`config.mk`:
```
export PLATFORM = ihp-sg13g2
export DESIGN_NAME = multi_field_action_unit_flat
export DESIGN_NICKNAME = d
export VERILOG_FILES = /design/src/rtl/multi_field_action_unit_pkg.sv /design/src/rtl/multi_field_action_unit_if.sv /design/src/rtl/multi_field_action_unit_field_lu.sv /design/src/rtl/multi_field_action_unit.sv /design/src/flat_wrapper.sv
export SDC_FILE = /design/constraint.sdc
export NUM_CORES = 2
export LEC_CHECK = 0
export ABC_AREA = 1
export BUFFER_PORTS_ARGS = -buffer_cell sg13g2_buf_2
export CORE_ASPECT_RATIO = 0.6
export CORE_MARGIN = 25
export CORE_UTILIZATION = 45
export DETAILED_ROUTE_END_ITERATION = 7
export PLACE_DENSITY_LB_ADDON = 0.15
export SLEW_MARGIN = 25
export SYNTH_ARGS = -nofsm -noshare
export SYNTH_HDL_FRONTEND = slang
export SYNTH_SLANG_ARGS = --single-unit
```
`constraint.sdc`:
```
create_clock -name clk -period 16.94 [get_ports clk]
set_clock_uncertainty 0.2 [all_clocks]
set_input_delay 1.694 -clock clk [delete_from_list [all_inputs] [get_ports clk]]
set_output_delay 1.694 -clock clk [all_outputs]
set_load 0.02 [all_outputs]
```
`src/rtl/multi_field_action_unit_pkg.sv`:
```
// Opcode encoding and instruction-word helpers shared by multi_field_action_unit.
// Instruction word layout: {opcode[OPCODE_W-1:0], operand[DATA_WIDTH-1:0]}.
package action_pkg;

  localparam int unsigned OPCODE_W         = 4;
  localparam int unsigned INSTR_DEF_DATA_W = 32;

  typedef enum logic [OPCODE_W-1:0] {
    OP_NOP = 4'd0,
    OP_SET = 4'd1,
    OP_ADD = 4'd2,
    OP_SUB = 4'd3,
    OP_AND = 4'd4,
    OP_OR  = 4'd5,
    OP_XOR = 4'd6,
    OP_CLR = 4'd7
  } opcode_e;

  // Packing helpers for the default 32-bit operand width.
  function automatic logic [OPCODE_W+INSTR_DEF_DATA_W-1:0] pack_instr(
    input logic [OPCODE_W-1:0]         op,
    input logic [INSTR_DEF_DATA_W-1:0] operand
  );
    return {op, operand};
  endfunction

  function automatic logic [OPCODE_W-1:0] instr_opcode(
    input logic [OPCODE_W+INSTR_DEF_DATA_W-1:0] w
  );
    return w[OPCODE_W+INSTR_DEF_DATA_W-1 -: OPCODE_W];
  endfunction

  function automatic logic [INSTR_DEF_DATA_W-1:0] instr_operand(
    input logic [OPCODE_W+INSTR_DEF_DATA_W-1:0] w
  );
    return w[INSTR_DEF_DATA_W-1:0];
  endfunction

endpackage

```
`src/rtl/multi_field_action_unit_if.sv`:
```
// Packet stream interface of multi_field_action_unit: input valid/ready side
// and registered output valid/ready side.
interface multi_field_action_unit_if #(
  parameter int unsigned DATA_WIDTH = 32,
  parameter int unsigned ADDR_WIDTH = 2,
  parameter int unsigned NUM_FIELDS = 4
);

  logic                             in_valid;
  logic                             in_ready;
  logic [ADDR_WIDTH-1:0]            pdr_id;
  logic [NUM_FIELDS*DATA_WIDTH-1:0] header_in;
  logic [NUM_FIELDS-1:0]            bit_map_in;
  logic                             out_valid;
  logic                             out_ready;
  logic [NUM_FIELDS*DATA_WIDTH-1:0] header_out;
  logic [NUM_FIELDS-1:0]            bit_map_out;

  modport master (
    output in_valid, pdr_id, header_in, bit_map_in, out_ready,
    input  in_ready, out_valid, header_out, bit_map_out
  );

  modport slave (
    input  in_valid, pdr_id, header_in, bit_map_in, out_ready,
    output in_ready, out_valid, header_out, bit_map_out
  );

endinterface

```
`src/rtl/multi_field_action_unit_field_lu.sv`:
```
// field_lu: combinational action apply for one header field.
// Reserved opcodes (8..15) behave as NOP and do not flag the field as modified.
module field_lu
  import action_pkg::*;
#(
  parameter int unsigned DATA_WIDTH = 32
) (
  input  logic [OPCODE_W-1:0]   opcode,
  input  logic [DATA_WIDTH-1:0] h,
  input  logic [DATA_WIDTH-1:0] d,
  input  logic                  en,
  output logic [DATA_WIDTH-1:0] r,
  output logic                  mod
);

  always_comb begin
    r   = h;
    mod = 1'b0;
    if (en) begin
      mod = 1'b1;
      case (opcode)
        OP_SET:  r = d;
        OP_ADD:  r = h + d;
        OP_SUB:  r = h - d;
        OP_AND:  r = h & d;
        OP_OR:   r = h | d;
        OP_XOR:  r = h ^ d;
        OP_CLR:  r = '0;
        default: mod = 1'b0;
      endcase
    end
  end

endmodule

```
`src/rtl/multi_field_action_unit.sv`:
```
// Two-stage action unit: s1 latches header and per-field instruction, output stage
// registers the rewritten header. Optional hit counter under `ifdef ACTION_CNT_EN.
module multi_field_action_unit
  import action_pkg::*;
#(
  parameter int unsigned DATA_WIDTH  = 32,
  parameter int unsigned ADDR_WIDTH  = 2,
  parameter int unsigned NUM_FIELDS  = 4,
  localparam int unsigned FIELD_IDX_W = (NUM_FIELDS > 1) ? $clog2(NUM_FIELDS) : 1
) (
  input  logic                         clk,
  input  logic                         rst,
  multi_field_action_unit_if.slave     strm,
  input  logic                         we,
  input  logic [FIELD_IDX_W-1:0]       w_field,
  input  logic [ADDR_WIDTH-1:0]        w_addr,
  input  logic [DATA_WIDTH+OPCODE_W-1:0] wd
`ifdef ACTION_CNT_EN
  ,
  output logic [31:0]                  hit_count
`endif
);

  localparam int unsigned DEPTH = 2 ** ADDR_WIDTH;
  localparam int unsigned IW    = DATA_WIDTH + OPCODE_W;
  localparam int unsigned HW    = NUM_FIELDS * DATA_WIDTH;

  typedef logic [IW-1:0] instr_t;

  instr_t                mem_q      [NUM_FIELDS][DEPTH];
  instr_t                mem_d      [NUM_FIELDS][DEPTH];
  instr_t                s1_instr_q [NUM_FIELDS];
  instr_t                s1_instr_d [NUM_FIELDS];
  logic                  s1_valid_q, s1_valid_d;
  logic [HW-1:0]         s1_hdr_q, s1_hdr_d;
  logic [NUM_FIELDS-1:0] s1_bm_q, s1_bm_d;
  logic                  out_valid_q, out_valid_d;
  logic [HW-1:0]         header_out_q, header_out_d;
  logic [NUM_FIELDS-1:0] bit_map_out_q, bit_map_out_d;
  logic [HW-1:0]         lu_hdr;
  logic [NUM_FIELDS-1:0] lu_bm;
  logic                  en;
  logic                  accept;

  assign en     = !out_valid_q || strm.out_ready;
  assign accept = strm.in_valid && en;

  assign strm.in_ready    = en;
  assign strm.out_valid   = out_valid_q;
  assign strm.header_out  = header_out_q;
  assign strm.bit_map_out = bit_map_out_q;

  // Writes land regardless of stall; a read on the same edge sees the old entry.
  always_comb begin
    mem_d = mem_q;
    if (we && (int'(w_field) < NUM_FIELDS)) begin
      mem_d[w_field][w_addr] = wd;
    end
  end

  for (genvar f = 0; f < NUM_FIELDS; f++) begin : g_lu
    field_lu #(.DATA_WIDTH(DATA_WIDTH)) u_field_lu (
      .opcode (s1_instr_q[f][IW-1 -: OPCODE_W]),
      .h      (s1_hdr_q[f*DATA_WIDTH +: DATA_WIDTH]),
      .d      (s1_instr_q[f][DATA_WIDTH-1:0]),
      .en     (s1_bm_q[f]),
      .r      (lu_hdr[f*DATA_WIDTH +: DATA_WIDTH]),
      .mod    (lu_bm[f])
    );
  end

  always_comb begin
    s1_valid_d    = s1_valid_q;
    s1_hdr_d      = s1_hdr_q;
    s1_bm_d       = s1_bm_q;
    s1_instr_d    = s1_instr_q;
    out_valid_d   = out_valid_q;
    header_out_d  = header_out_q;
    bit_map_out_d = bit_map_out_q;
    if (en) begin
      s1_valid_d = accept;
      if (accept) begin
        s1_hdr_d = strm.header_in;
        s1_bm_d  = strm.bit_map_in;
        for (int unsigned f = 0; f < NUM_FIELDS; f++) begin
          s1_instr_d[f] = mem_q[f][strm.pdr_id];
        end
      end
      out_valid_d   = s1_valid_q;
      header_out_d  = lu_hdr;
      bit_map_out_d = lu_bm;
    end
  end

  always_ff @(posedge clk or posedge rst) begin
    if (rst) begin
      for (int unsigned f = 0; f < NUM_FIELDS; f++) begin
        for (int unsigned a = 0; a < DEPTH; a++) begin
          mem_q[f][a] <= '0;
        end
        s1_instr_q[f] <= '0;
      end
      s1_valid_q    <= 1'b0;
      s1_hdr_q      <= '0;
      s1_bm_q       <= '0;
      out_valid_q   <= 1'b0;
      header_out_q  <= '0;
      bit_map_out_q <= '0;
    end else begin
      mem_q         <= mem_d;
      s1_instr_q    <= s1_instr_d;
      s1_valid_q    <= s1_valid_d;
      s1_hdr_q      <= s1_hdr_d;
      s1_bm_q       <= s1_bm_d;
      out_valid_q   <= out_valid_d;
      header_out_q  <= header_out_d;
      bit_map_out_q <= bit_map_out_d;
    end
  end

`ifdef ACTION_CNT_EN
  logic [31:0] hit_count_q, hit_count_d;

  assign hit_count = hit_count_q;

  // Counts output handshakes that carried at least one modified field; saturating.
  always_comb begin
    hit_count_d = hit_count_q;
    if (out_valid_q && strm.out_ready && (|bit_map_out_q) && (hit_count_q != '1)) begin
      hit_count_d = hit_count_q + 32'd1;
    end
  end

  always_ff @(posedge clk or posedge rst) begin
    if (rst) begin
      hit_count_q <= '0;
    end else begin
      hit_count_q <= hit_count_d;
    end
  end
`endif

endmodule

```
`src/flat_wrapper.sv`:
```
// flat-port wrapper written by rule: the top's interface ports become plain ports
module multi_field_action_unit_flat import action_pkg::*;
#(
  parameter int unsigned DATA_WIDTH  = 32,
  parameter int unsigned ADDR_WIDTH  = 2,
  parameter int unsigned NUM_FIELDS  = 4,
  localparam int unsigned FIELD_IDX_W = (NUM_FIELDS > 1) ? $clog2(NUM_FIELDS) : 1
)
  (clk, rst, we, w_field, w_addr, wd, strm_in_valid, strm_pdr_id, strm_header_in, strm_bit_map_in, strm_out_ready, strm_in_ready, strm_out_valid, strm_header_out, strm_bit_map_out);
  multi_field_action_unit_if #(.DATA_WIDTH(DATA_WIDTH), .ADDR_WIDTH(ADDR_WIDTH), .NUM_FIELDS(NUM_FIELDS)) strm_i ();
  input  logic clk;
  input  logic rst;
  input  logic we;
  input  logic [FIELD_IDX_W-1:0] w_field;
  input  logic [ADDR_WIDTH-1:0] w_addr;
  input  logic [DATA_WIDTH+OPCODE_W-1:0] wd;
  input wire logic [$bits(strm_i.in_valid)-1:0] strm_in_valid;
  input wire logic [$bits(strm_i.pdr_id)-1:0] strm_pdr_id;
  input wire logic [$bits(strm_i.header_in)-1:0] strm_header_in;
  input wire logic [$bits(strm_i.bit_map_in)-1:0] strm_bit_map_in;
  input wire logic [$bits(strm_i.out_ready)-1:0] strm_out_ready;
  output wire logic [$bits(strm_i.in_ready)-1:0] strm_in_ready;
  output wire logic [$bits(strm_i.out_valid)-1:0] strm_out_valid;
  output wire logic [$bits(strm_i.header_out)-1:0] strm_header_out;
  output wire logic [$bits(strm_i.bit_map_out)-1:0] strm_bit_map_out;
  assign strm_i.in_valid = strm_in_valid;
  assign strm_i.pdr_id = strm_pdr_id;
  assign strm_i.header_in = strm_header_in;
  assign strm_i.bit_map_in = strm_bit_map_in;
  assign strm_i.out_ready = strm_out_ready;
  assign strm_in_ready = strm_i.in_ready;
  assign strm_out_valid = strm_i.out_valid;
  assign strm_header_out = strm_i.header_out;
  assign strm_bit_map_out = strm_i.bit_map_out;
  multi_field_action_unit #(.DATA_WIDTH(DATA_WIDTH), .ADDR_WIDTH(ADDR_WIDTH), .NUM_FIELDS(NUM_FIELDS)) u_core (.clk(clk), .rst(rst), .strm(strm_i), .we(we), .w_field(w_field), .w_addr(w_addr), .wd(wd));
endmodule
```
==> impl_metrics.json <==
{
  "status": "finished, violations left",
  "violations": "max-fanout violations",
  "drt-initial-drc-count": 2409,
  "cts_root_buf": "buf_16",
  "max_stage_delay_ps": 320,
  "ant_nets": 0,
  "path_max_fanout": 8,
  "yosys-top-cells-count": "1418 x o21ai_1, 1046 x nand2_1, 986 x dfrbpq_1",
  "clk_latency_ps": 430,
  "synth_area_leaders": "dfrbpq_1 47%, o21ai_1 13%, nand2_1 7.5%",
  "fmax_mhz": 217,
  "criticalPathCategory": "primary input to flip-flop",
  "drcViolationCount": 0,
  "dpl.hpwl_um": 191000,
  "cts_buffers": 173,
  "worstPathArrival_ps": 4710,
  "grt_pass1_vias": 51700,
  "ir_drop_v": 0.00209,
  "grt_pass1_wl_um": 362000,
  "leakage_nw": 7690,
  "yosys.area.top_type": "dfrbpq_1",
  "wire_per_inst_um": 30.5,
  "crit_required_ps": 17040,
  "io_buffers": 312,
  "cts_hold_buf": 0,
  "fill_cells": 13200,
  "worst_setup_path_start_kind": "primary input",
  "synth_nets": 7425,
  "rsz0062_at_grt": "false",
  "total_power_w": 0.00787,
  "cp_cell_sequence": "buf_2, nor2b_1, inv_1, buf_1, nand2_1, buf_1, buf_1, buf_1, buf_1, buf_1, buf_1, buf_1, buf_1, buf_1, buf_1, nor2_1, a21oi_1",
  "h-tree-depth": 5,
  "fp.dieArea_mm2": 0.278,
  "synthFlopType": "dfrbpq_1",
  "cts_resized": 0,
  "fin_crit_ps": 4620,
  "min_path_type": "flip-flop to flip-flop",
  "timing.rr.start": "u_core.s1_instr_q[142]$_DFFE_PP0P_",
  "cts_tree": "built",
  "die_w_um": 664,
  "yosysUniqueCellTypes": 39,
  "synth_cells": 7246,
  "tns_ps": 0,
  "finalHoldViolCount": 0,
  "worst_slew_pin_slew_ps": 824,
  "grt_overflow": 0,
  "via_per_inst": 6.32,
  "yosysSeqAreaShare": 0.475,
  "antenna_found_initial": 8,
  "slew_headroom": 0.671,
  "routabilityCongestion": 0.491,
  "syn_avg_cell_area_um2": 14.0,
  "cts_buffer_depth": 4,
  "yosysMostFrequentCell": "o21ai_1",
  "cellPowerDensity_mw_per_mm2": 70.2,
  "post-route-worst-setup-slack_ps": 12320,
  "cts_setup_buffers": 0,
  "critPathCaptureType": "flip-flop",
  "ioPinCount": 313,
  "holdCritStartpoint": "u_core.mem_q[208]$_DFFE_PP0P_",
  "netlist_area_mm2": 0.102,
  "first_pass_iters": 5,
  "start_util": 0.453,
  "critPathSlowestCell": "buf_1",
  "area_growth_pct": 10.2,
  "grtUsageTotal": 0.108,
  "ys_ff_latch": 986,
  "rows": 97,
  "startpoint": "strm_out_ready",
  "ys_warn_count": 1,
  "worstReg2RegEnd": "u_core.strm.header_out[31]$_DFFE_PP0P_",
  "grt_max_degree": 17,
  "path_common_cell": "buf_1",
  "slew_violations": 0,
  "yosysTopAreaCellShare": 0.475,
  "r2r_slack_ps": 12360,
  "core_area_mm2": 0.225,
  "crit_end": "u_core.s1_hdr_q[116]$_DFFE_PP0P_",
  "path_clk_slew_ps": 20,
  "cts.sinks": 986,
  "die_h_um": 418,
  "drv_fanout": 1,
  "nWellTaps": 0,
  "finalNetCount": 8050,
  "wirelength_um": 240000,
  "reg2reg_depth": 41,
  "maxCapViolCount": 0,
  "vias": 49800,
  "preCtsSetupSlack_ps": 11760,
  "fin_crit_sh": 0.273,
  "drive_above_1_share": 0.0947,
  "setup-violations-final": 0
}
[kinds of logic (layout without fill, tap and decap cells)]
logic type	after synthesis	in the layout	synth area share
flip-flops	986	986	0.475
other	0	1	0
AND/OR/NAND/NOR	2326	2326	0.184
buffers and inverters	1467	2095	0.107
multiplexers	5	5	0.000927
XOR/XNOR	128	128	0.0183
AO/OA/AOI/OAI	2334	2334	0.215
[stage by stage]
stage	std cells	util	area (µm²)	hold WS [ps]
floorplan	7246	-	102000	67.9
global placement	7696	0.463	104000	76.9
detailed placement	7696	0.463	104000	80.6
CTS	7874	0.499	112000	88.5
global route	7875	0.499	112000	95.9
finish	7875	0.499	112000	85.2
[flip-flops by register name, indices dropped and copies added, names as in the netlist]
| name | flops |
|---|---|
| u_core.s1_instr_q | 144 |
| u_core.strm.bit_map_out | 4 |
| u_core.s1_hdr_q | 128 |
| u_core.s1_valid_q | 1 |
| u_core.strm.out_valid | 1 |
| u_core.s1_bm_q | 4 |
| u_core.mem_q | 576 |
| u_core.strm.header_out | 128 |
[metal layers]
layer | global-route usage | vias to the layer above | routed length, µm
Metal2 | 0.233 | 23100 | 113000
Metal4 | 0.00195 | 24 | 6830
Metal1 | - | 25700 | -
Metal3 | 0.198 | 916 | 119000
Metal5 | 0.000156 | - | 289
[critical path: cells and delay by family]
kind | cells | cell delay (ps)
simple gates | 3 | 460
buf+inv | 13 | 2470
compound gates | 1 | 60
[cells in the final DEF (no fill, tap or decap)]
cell	Yosys	layout
and2_2	1	1
nand2b_2	14	14
nor4_2	1	1
nand3b_1	59	59
and3_1	2	2
buf_1	526	757
nor2_2	23	23
antennanp	0	1
inv_2	74	75
nand3_1	291	291
o21ai_1	1418	1418
a21o_1	89	89
mux2_2	2	2
nand2b_1	105	105
a21oi_1	614	614
nor2b_2	1	1
inv_1	764	763
nand4_1	4	4
nand2_2	105	105
buf_16	19	178
inv_16	1	1
nor3_2	11	11
a22oi_1	200	200
inv_8	2	2
nor2b_1	18	18
xor2_1	2	2
inv_4	7	7
buf_2	23	312
xnor2_1	126	126
nor3_1	23	23
nor2_1	609	609
nor4_1	4	4
a21oi_2	13	13
and2_1	9	9
dfrbpq_1	986	986
mux2_1	3	3
nand2_1	1046	1046
[layout make-up]
type	instances	area, µm²	area share
sequential	986	48300	0.431
multi-input combinational	4793	42600	0.380
timing repair buffer	1069	8320	0.0742
inverter	848	4840	0.0432
clock buffer	178	8070	0.0720
antenna	1	5.44	0.0000485
[report_power, final]
part | switching [W] | internal [W]
sequential | 0.000220 | 0.00380
combinational | 0.000982 | 0.000567
clock | 0.000767 | 0.00153
total | 0.00197 | 0.00589
[how the worst min path moves through the flow]
stage                                    end  depth (start not counted)  slack, ps
6_report       u_core.mem_q[208]$_DFFE_PP0P_                          2         90
2_1_floorplan  u_core.mem_q[180]$_DFFE_PP0P_                          2         70
3_3_place_gp   u_core.mem_q[421]$_DFFE_PP0P_                          2         80
4_1_cts        u_core.mem_q[560]$_DFFE_PP0P_                          2         90
5_1_grt        u_core.mem_q[146]$_DFFE_PP0P_                          2        100
3_5_place_dp    u_core.mem_q[42]$_DFFE_PP0P_                          2         80
No activity file was read; power rests on OpenSTA's default activity.
